**src/rtl/alu_16_bits.sv**
```systemverilog
// rtl/alu_16_bits.sv - 16-bit add/subtract ALU with combinational NZVC flags and a captured flag register
module alu_16_bits (
  input  logic        CLK,
  input  logic        RST_N,
  input  logic [15:0] A,
  input  logic [15:0] B,
  input  logic        ALU_CTRL,
  input  logic        Cin_Ctrl,
  input  logic        FLAG_WE,
  output logic [15:0] S,
  output logic [3:0]  NZVC,
  output logic [3:0]  NZVC_Q
);

  logic [15:0] w_bx;
  logic        w_cin;
  logic [16:0] w_sum;
  logic        w_n;
  logic        w_z;
  logic        w_v;
  logic        w_c;
  logic [3:0]  r_nzvc_q;

  // Subtract is A + ~B + 1; Cin_Ctrl flips the carry-in to give add-with-carry / subtract-with-borrow.
  assign w_bx  = B ^ {16{ALU_CTRL}};
  assign w_cin = ALU_CTRL ^ Cin_Ctrl;
  assign w_sum = {1'b0, A} + {1'b0, w_bx} + {16'h0000, w_cin};

  assign S = w_sum[15:0];

  assign w_n = w_sum[15];
  assign w_z = (w_sum[15:0] == 16'h0000);
  assign w_v = (A[15] == w_bx[15]) && (w_sum[15] != A[15]);
  // Raw carry-out: in subtract mode C=1 means no borrow.
  assign w_c = w_sum[16];

  assign NZVC = {w_n, w_z, w_v, w_c};

  always_ff @(posedge CLK or negedge RST_N) begin
    if (!RST_N) begin
      r_nzvc_q <= 4'b0000;
    end else if (FLAG_WE) begin
      r_nzvc_q <= NZVC;
    end
  end

  assign NZVC_Q = r_nzvc_q;

endmodule

```
**config.mk**
```make
export PLATFORM = ihp-sg13g2
export DESIGN_NAME = alu_16_bits
export DESIGN_NICKNAME = d
export VERILOG_FILES = /design/src/rtl/alu_16_bits.sv
export SDC_FILE = /design/constraint.sdc
export NUM_CORES = 1
export LEC_CHECK = 0
export ABC_AREA = 1
export BUFFER_PORTS_ARGS = -buffer_cell sg13g2_buf_2
export CELL_PAD_IN_SITES_DETAIL_PLACEMENT = 0
export CELL_PAD_IN_SITES_GLOBAL_PLACEMENT = 1
export CORE_MARGIN = 25
export CORE_UTILIZATION = 36
export DETAILED_ROUTE_END_ITERATION = 7
export PLACE_DENSITY = 0.94
export SLEW_MARGIN = 40
export SYNTH_ARGS = -nofsm -noshare
export SYNTH_HDL_FRONTEND = slang
export SYNTH_SLANG_ARGS = --single-unit
```
**constraint.sdc**
```tcl
create_clock -name CLK -period 4.3 [get_ports CLK]
set_input_delay 0.215 -clock CLK [delete_from_list [all_inputs] [get_ports CLK]]
set_output_delay 0.215 -clock CLK [all_outputs]
set_load 0.02 [all_outputs]
```
[Word-level counts from Yosys, hierarchy flattened]
Index checks and enable logic that the tools add are counted.
Word-level totals
  register bits after elaboration: 4
  bits of input ports: 37
  word-level logic and storage cells: 9
Cells by class
  reductions and logical operators: 2
  add/sub/neg operators: 2
  bitwise gates (word level): 2
  equal/unequal tests: 2
Operator list (number)
  $add A16 B16 Y17: 1
  $add A17 B1 Y17: 1
  $logic_not A16 Y1: 1
  $xor A16 B16 Y16: 1
  $eq A1 B1 Y1: 1
  $logic_and A1 B1 Y1: 1
  $ne A1 B1 Y1: 1
  $xor A1 B1 Y1: 1

[Logic depth before layout (Yosys ltp)]
Gate-level depths: netlist of run 1.
  depth after elaboration: 5
  gate-level depth with buffers: 24
  gate-level depth less buffers: 23

[Least setup slack after synthesis of run 1]
OpenSTA, ideal clock, no wires.
  path kind: input port to output port
  start: input ALU_CTRL
  end: output NZVC[2]
  arrival time: 1943 ps
  path slack: 2142 ps
  cell stages on the path: 21
  path buffers: 2
  cell sequence: buf_16 xnor2_1 xnor2_1 o21ai_1 nand2_2 nand3_1 nand3_1 nand2_1 nand3_1 nand2_2 nand2b_2 nand2_2 nand3_1 nand2_1 nand2_2 xnor2_1 nor2_2 nand2_2 nor2_2 nor2b_1 buf_1
On the way
  word-level cells in the longest chain between the ends: 4
  elaborated cells on any way between the ends: 5
  those cells by class: 2 x add/sub; 2 x bitwise; 1 x reduce/logical
RTL lines
  start, declared: RTL line 7  | input logic ALU_CTRL,
  $xor A16 B16 Y16: RTL line 25  | assign w_bx = B ^ {16{ALU_CTRL}};
  $add A16 B16 Y17: RTL line 27  | assign w_sum = {1'b0, A} + {1'b0, w_bx} + {16'h0000, w_cin};
  $add A17 B1 Y17 (*): RTL line 27
  via S[12]: RTL line 10  | output logic [15:0] S,
  $logic_not A16 Y1 (*): RTL line 32  | assign w_z = (w_sum[15:0] == 16'h0000);
  end, declared: RTL line 11  | output logic [3:0] NZVC,
The timed path passes the listed nets; every way through them passes the cells marked *.

[Worst setup path after layout of run 1]
  start: input ALU_CTRL
  end: output NZVC[2]
On the way
  word-level cells in the longest chain between the ends: 4
  elaborated cells on any way between the ends: 5
  those cells by class: 2 x add/sub; 2 x bitwise; 1 x reduce/logical
RTL lines (RTL line)
  $xor A16 B16 Y16: 25
  $add A16 B16 Y17: 27
  $add A17 B1 Y17 (*): 27
  $logic_not A16 Y1 (*): 32
Every way passes the cells marked *; elsewhere a longest branch is shown, timed or not.

==> impl.org, run 1 <==
** Layout
- Cells with a size suffix above 1 make up 29.5% of the layout.
- Nets :: 310
- Area grow syn2layout :: 26.3%
- Sequential cell area :: 196 µm²
- In the final layout, the multi-input gates occupy 1480 µm².
- Leaving out fill and tap cells, the most frequent cell in the layout is sg13g2_buf_2.
- Final-layout fill cell count :: 362
- The register with the most flip-flops in the layout has 4 of them.
- Number of standard cells in the final layout excluding fillers :: 271
- In the layout the commonest cells are 60 x sg13g2_buf_2, 49 x sg13g2_nand2_1, 45 x sg13g2_inv_1.
- 0 antenna diodes ended up in the layout.

** Worst setup path
- Setup crit end :: NZVC[2]
- The worst setup path is of the primary input to output pin kind.
- In this design, the stage delay of the slowest critical-path cell is 230 ps.
- Capturing point of the worst reg2reg path :: NZVC_Q[0]
- Top Family by Delay on Critical Path :: simple AND/OR/NAND/NOR gates
- At the worst endpoint, the required time is 4090 ps.
- The most critical setup path has its startpoint at ALU_CTRL.
- Data on the critical path arrives at its endpoint at 2300 ps.
- Critical path's slowest cell :: sg13g2_xor2_1
- The critical path goes through buf_2, buf_1, xor2_1, a21oi_2, o21ai_1, nand2_2, nand3_1, nand3_1, nand2_1, nand3_1, nand3_1, nand3_1, nand2_1, nand3_1, nand2_1, nand3_1, nand2_1, nand2_2, nor2_2, nor2b_1, buf_2.
- Critical path startpoint category :: primary input
- Source of the worst register-to-register timing path :: NZVC_Q[0]
- Number of cells on the critical path :: 21
- Crit-path max FO :: 7
- Critical Path Sink Type :: output pin
- Counting stages on the worst path, the most repeated cell is sg13g2_nand3_1.
- Number of buffers and inverters on the critical path :: 3
- The setup check on the worst reg-to-reg path leaves a slack of 3900 ps.
- Register-to-Register Path Depth :: 2

** Synth
- After synthesis, the netlist uses 22 different library cells.
- After synthesis, flip-flops and latches occupy 9.80% of the total area.
- Total number of yosys warnings :: 1
- When the netlist entered floorplanning its net count stood at 248.
- Cell area after technology mapping :: 2000 µm²
- Synthesized instance count :: 211
- Counting flops and latches in the post-synthesis netlist gives 4.
- Average footprint of a synthesized cell :: 9.48 µm²

** Clock tree
- Clock tree synthesis inserted a total of 3 buffers.
- TritonCTS clock tree :: done
- After clock tree synthesis, the clock-pin slew on the worst setup and hold paths is 30 ps.
- The clock drives 4 sinks.
- Maximum level of the CTS H-tree :: 1
- The longest clock path from root to sink contains 2 buffers.
- The number of gates resized after CTS was 0.
- The number of setup buffers added after CTS is 0.
- CTS root buf :: sg13g2_buf_4
- Buffers inserted to repair hold after CTS numbered 0.
- Worst-Skew Late Latency :: 150 ps

** Placement
- Once detailed placement completed, the half-perimeter wirelength came to 4410 µm.
- During placement, the flow inserted port buffers numbering 60.
- The congestion estimate from routability-driven global placement came to 0.527.
- Inst Count DP :: 268

** GRT
- Global-route wire length before repair :: 7430 µm
- Number of global-route vias before repair :: 1286
- Antenna violations before repair :: 0
- Global-route congestion overflow total :: 0
- Global routing consumed, over all layers together, 4.21% of the routing resources.
- Largest net degree at the start of global routing :: 9

** Timing
- At the pin with the least slew margin, the transition time is 272 ps.
- Pins over their fanout limit :: 0
- Of the available clock period, the critical path in the final layout requires 58.5%.
- Final sum of negative setup slack :: 0 ps
- Subtracting the final worst setup slack from the clock period gives 2520 ps.
- Final setup violating endpoints :: 0
- In this run the tightest slew margin relative to its limit is 89.2%.
- FMAX :: 397 MHz
- Final max-slew violation count :: 0
- Setup repair after global routing left no endpoint under its margin.
- On the final layout, the worst clock skew is 0 ps.
- Hold violation total from the final report :: 0

** Routing
- Dividing the detail-routed via count by the number of cells gives 4.51.
- In this run, the number of DRC markers left after iteration 0 of detailed routing was 43.
- Post-DRT Antenna Nets :: 0
- Summing over every cut layer, the via total after detailed routing is 1222.
- Number of design rule violations left after detail routing :: 0
- Total routed wirelength :: 4790 µm
- After detailed routing, the average wire length per cell comes to 17.7 µm.
- For this run, the detailed router's first-pass iteration total came to 4.

** Floorplan
- Tapcell Cnt :: 0
- After floorplanning, the core was sized to cover 5310 µm².
- The die covers 15500 µm².
- Row Count :: 19
- For this configuration, the core starts out at a cell density of 37.7%.
- Number of I/O pins :: 61
- Die span in y :: 125 µm
- Die width :: 125 µm

** Power
- Summed over all cells, the static leakage comes to 182 nW.
- Pwr dens :: 110 nW/µm²
- Total power :: 0.000277 W
- Across the VDD grid, the largest voltage drop is 0.00142 V.

** Job
- Max-cap violations :: 0

** Min path
- The min-delay analysis places its worst path in the category primary input to async pin.

** Status
- The run finished with clean final reports.
[Yosys cell counts, drive strengths merged]
cell type	number	area, µm²
nand2	60	475
inv	46	252
nor2	28	210
xor2	20	290
nand3	16	145
xnor2	9	131
nor2b	8	72.6
nand2b	6	59.9
buf	5	76.2
a21oi	4	41.7
dfrbpq	4	196
o21ai	2	18.1
and2	1	10.9
nor3	1	9.07
nor4	1	10.9
[kinds of logic (layout without fill, tap and decap cells)]
group	after synthesis	count (layout)	synth area share [%]
AO/OA/AOI/OAI	6	6	2.99
XOR/XNOR	29	29	21.1
buffers and inverters	51	111	16.4
flip-flops	4	4	9.80
AND/OR/NAND/NOR	121	121	49.7
[through the flow]
step / worst slack (ps) / cell area [µm²] / util, % / hold slack, ps
detailed placement: 1760 / 2480 / 46.8 / 290
floorplan: 2140 / 2000 / - / 291
CTS: 1760 / 2530 / 47.6 / 249
global placement: 1830 / 2480 / 46.8 / 286
global route: 1480 / 2530 / 47.6 / 256
finish: 1780 / 2530 / 47.6 / 252
[worst min-delay path by stage]
stage | from | endpoint
3_3_place_gp | NZVC_Q[0] | NZVC_Q[0]
5_1_grt | RST_N | NZVC_Q[2]
3_5_place_dp | NZVC_Q[3] | NZVC_Q[3]
2_1_floorplan | FLAG_WE | NZVC_Q[0]
6_report | RST_N | NZVC_Q[2]
4_1_cts | RST_N | NZVC_Q[2]
[cell type report]
cell class,count,share of cell area [%]
clock buffer,3,1.72
inverter,46,9.99
sequential,4,7.76
timing repair buffer,62,22.1
multi-input combinational,156,58.4
[power breakdown]
group / total [W] / switching (W) / internal, W
registers: 0.0000574 / 0.00000132 / 0.0000561
clock network: 0.0000364 / 0.0000109 / 0.0000253
logic: 0.000183 / 0.000109 / 0.0000747
total: 0.000277 / 0.000121 / 0.000156
[routing by layer]
metal	up-vias	track usage, %	wire length [µm]
Metal1	734	-	-
Metal2	484	10.7	2800
Metal3	4	6.63	1950
Metal4	0	0	39
Metal5	-	0	0
No activity file was read; power rests on OpenSTA's default activity.
==> run 2, diff against run 1 <==
Settings changed: CORE_UTILIZATION 36 to 30, PLACE_DENSITY 0.94 to 0.85.
Clock period 4.3 ns to 2.2 ns, I/O delays scaled along.
==> run 2 against run 1 <==
Compared with the run above:
- sequential share of layout area decreased by 0.63 points
- power increased by 110%
- combinational power increased by 120%
- clock skew unchanged
- global-route usage decreased by 0.41 points
- die area increased by 12%
- largest power group unchanged
==> impl.org, run 2 (synthesis results as in run 1) <==
** Status
- Run status :: finished, final reports clean (unchanged)

** Clock tree
- The clock transition time at the flip-flop clock pins of the worst setup and hold paths is 30 ps (about the same).
- The number of clock sinks is 4 (unchanged).
- The clock root buffer is sg13g2_buf_4 (unchanged).
- The number of levels the H-tree was split into is 1 (unchanged).
- TritonCTS clock tree :: done (unchanged)
- The post-cts hold buffer count was 0 (unchanged).
- The clock network latency to the later pin of the worst-skew pair was 150 ps (about the same).
- Buffer depth of the longest clock path :: 2 (unchanged)
- Cts bufs inserted :: 3 (unchanged)

** Timing
- The post-layout worst setup margin is 136 ps (was 1780 ps).
- The normalized max-slew margin was 93.4% (was 89.2%).
- The slew at the pin closest to its max-slew limit was 166 ps (was 272 ps).
- Unrepaired setup endpoints after global routing: true (was false).
- The number of max-fanout violations in the final report came to 0 (unchanged).
- Hold violation total from the final report :: 0 (unchanged)
- The final setup violation count came to 0 (unchanged).
- The summed negative setup slack over all endpoints came to 0 ps (unchanged).
- Final max-slew violation count :: 0 (unchanged)
- The worst clock skew on the final layout was 0 ps (unchanged).
- The smallest clock period supported by the final layout is computed as 2060 ps.
- Based on the critical path, the design can be clocked at up to 485 MHz.
- Post-route clock period utilization :: 93.8%

** GRT
- The maximum number of pins on one net before global-route repair was 8 (was 9).
- The wire length of the first global-routing pass is 7580 µm (was 7430 µm).
- The total routing usage reported by global routing was 3.80% (was 4.21%).
- The sum of overflow across all layers after global routing was 0 (unchanged).
- Number of global-route vias before repair :: 1292 (was 1286)
- Antenna violations before repair :: 0 (unchanged)

** Floorplan
- Die width :: 132 µm (was 125 µm)
- Placeable Area :: 6440 µm² (was 5310 µm²)
- The die height is 132 µm (was 125 µm).
- The overall die area is 17300 µm² (was 15500 µm²).
- The count of boundary I/O pins is 61 (unchanged).
- The number of tap instances was 0 (unchanged).
- Row Count :: 21 (was 19)
- Initial standard-cell utilization of the core :: 31.1% (was 37.7%)

** Layout
- The most common library cell in the layout ignoring fill and taps is sg13g2_buf_2 (unchanged).
- The number of flip-flops under the largest register name was 4 (unchanged).
- The growth of design area from synthesis to finish came to 37.5% (was 26.3%).
- The final layout net count came to 323 (was 310).
- Share of final-layout standard cells stronger than drive strength 1 :: 34.9% (was 29.5%)
- The number of diodes is 0 (unchanged).
- Cell area after layout :: 2750 µm² (was 2530 µm²)
- Most frequent cells in the layout: 56 x sg13g2_buf_2, 44 x sg13g2_inv_1, 35 x sg13g2_nand2_1 (was 60 x sg13g2_buf_2, 49 x sg13g2_nand2_1, 45 x sg13g2_inv_1).

** Placement
- Setup WS pre-CTS :: 63.7 ps (was 1760 ps)
- Cell area after placement :: 2490 µm² (was 2480 µm²)
- The global placer's final weighted congestion is 0.530 (was 0.527).
- The count of input and output buffers was 60 (unchanged).
- The detailed placer's ending HPWL came to 4520 µm (was 4410 µm).

** Worst setup path
- The worst reg-to-reg path cell count was 2 (unchanged).
- Worst endpoint required time :: 2090 ps (was 4090 ps)
- Capturing point of the worst reg2reg path :: NZVC_Q[1] (was NZVC_Q[0])
- The largest driver fanout on the critical path was 7 (unchanged).
- The data arrival time of the critical path came to 1950 ps (was 2300 ps).
- Critical Path Sink Type :: output pin (unchanged)
- The worst setup slack for register-to-register paths came to 1790 ps (was 3900 ps).
- The path type of the worst setup path was primary input to output pin (unchanged).
- Critical path startpoint category :: primary input (unchanged)
- The critical register-to-register path startpoint is NZVC_Q[1] (was NZVC_Q[0]).

** Routing
- Via density per instance :: 4.49 (was 4.51)
- The average detailed-routed wire length per instance was 18.4 µm (was 17.7 µm).
- The number of remaining DRC errors came to 0 (unchanged).
- DR vias :: 1274 (was 1222)
- Post-DRT Antenna Nets :: 0 (unchanged)
- Drt pass-1 iters :: 4 (unchanged)
- Total routed wirelength :: 5220 µm (was 4790 µm)
- The DRC marker count from the first detailed-route iteration came to 39 (was 43).

** Power
- Pwr dens :: 212 nW/µm² (was 110 nW/µm²)
- P_leak :: 238 nW (was 182 nW)
- Maximum VDD drop :: 0.00276 V (was 0.00142 V)
- Total power :: 0.000584 W (was 0.000277 W)

** Job
- Max-cap violations :: 0 (unchanged)

** Min path
- The type of the worst min-delay path was primary input to async pin (unchanged).
[run 2: cell type report]
type | instances | area [µm²]
fill | 466 | 3690
multi-input combinational | 156 | 1540
timing repair buffer | 75 | 711
inverter | 46 | 254
sequential | 4 | 196
clock buffer | 3 | 43.5
[run 2: timing repair]
item | 4_1_cts | 5_1_grt
resized for setup | 0 | 24
setup buffers | 0 | 12
endpoints found under the hold margin | 0 | 0
endpoints found under the setup margin | 0 | 10
[run 2: worst max path at each step]
stage | from | end | slack, ps | cells past startpoint
floorplan | ALU_CTRL | NZVC[2] | 250 | 21
global placement | ALU_CTRL | NZVC[2] | 120 | 21
detailed placement | ALU_CTRL | NZVC[2] | 60 | 20
CTS | ALU_CTRL | NZVC[2] | 60 | 20
global route | ALU_CTRL | NZVC[2] | -100 | 25
finish | ALU_CTRL | NZVC[2] | 140 | 23
[run 2: worst max-delay path, stage by stage]
cell	delay [ps]
sg13g2_buf_8	70
sg13g2_xnor2_1	140
sg13g2_nor2_2	100
sg13g2_a21oi_2	40
sg13g2_o21ai_1	150
sg13g2_nand2_2	80
sg13g2_nand3_1	60
sg13g2_nand3_1	110
sg13g2_buf_1	100
sg13g2_nand2_2	40
sg13g2_xor2_1	100
sg13g2_inv_1	60
sg13g2_nor3_2	90
sg13g2_nand2_1	70
sg13g2_inv_1	40
sg13g2_nand3_1	80
sg13g2_nor2_2	80
sg13g2_nand2_2	60
sg13g2_nor2_2	60
sg13g2_nand2_2	60
sg13g2_nor2_2	60
sg13g2_nor2b_2	120
sg13g2_buf_8	80
[run 2: metal layers]
| layer | vias to the layer above | track usage (%) | routed length, µm |
|---|---|---|---|
| Metal2 | 508 | 10.3 | 3310 |
| Metal5 | - | 0 | 0 |
| Metal4 | 0 | 0 | 10 |
| Metal3 | 6 | 5.49 | 1900 |
| Metal1 | 760 | - | - |
[run 2: per-stage QoR]
stage	util, %	hold slack (ps)	instances
2_1_floorplan	-	186	211
3_3_place_gp	38.7	283	269
3_5_place_dp	38.7	290	269
4_1_cts	39.3	150	272
5_1_grt	42.7	152	284
6_report	42.7	152	284
[run 2: power by group]
group	switching, W	internal, W
registers	0.00000285	0.000110
clock network	0.0000193	0.0000494
logic	0.000231	0.000172
total	0.000253	0.000331
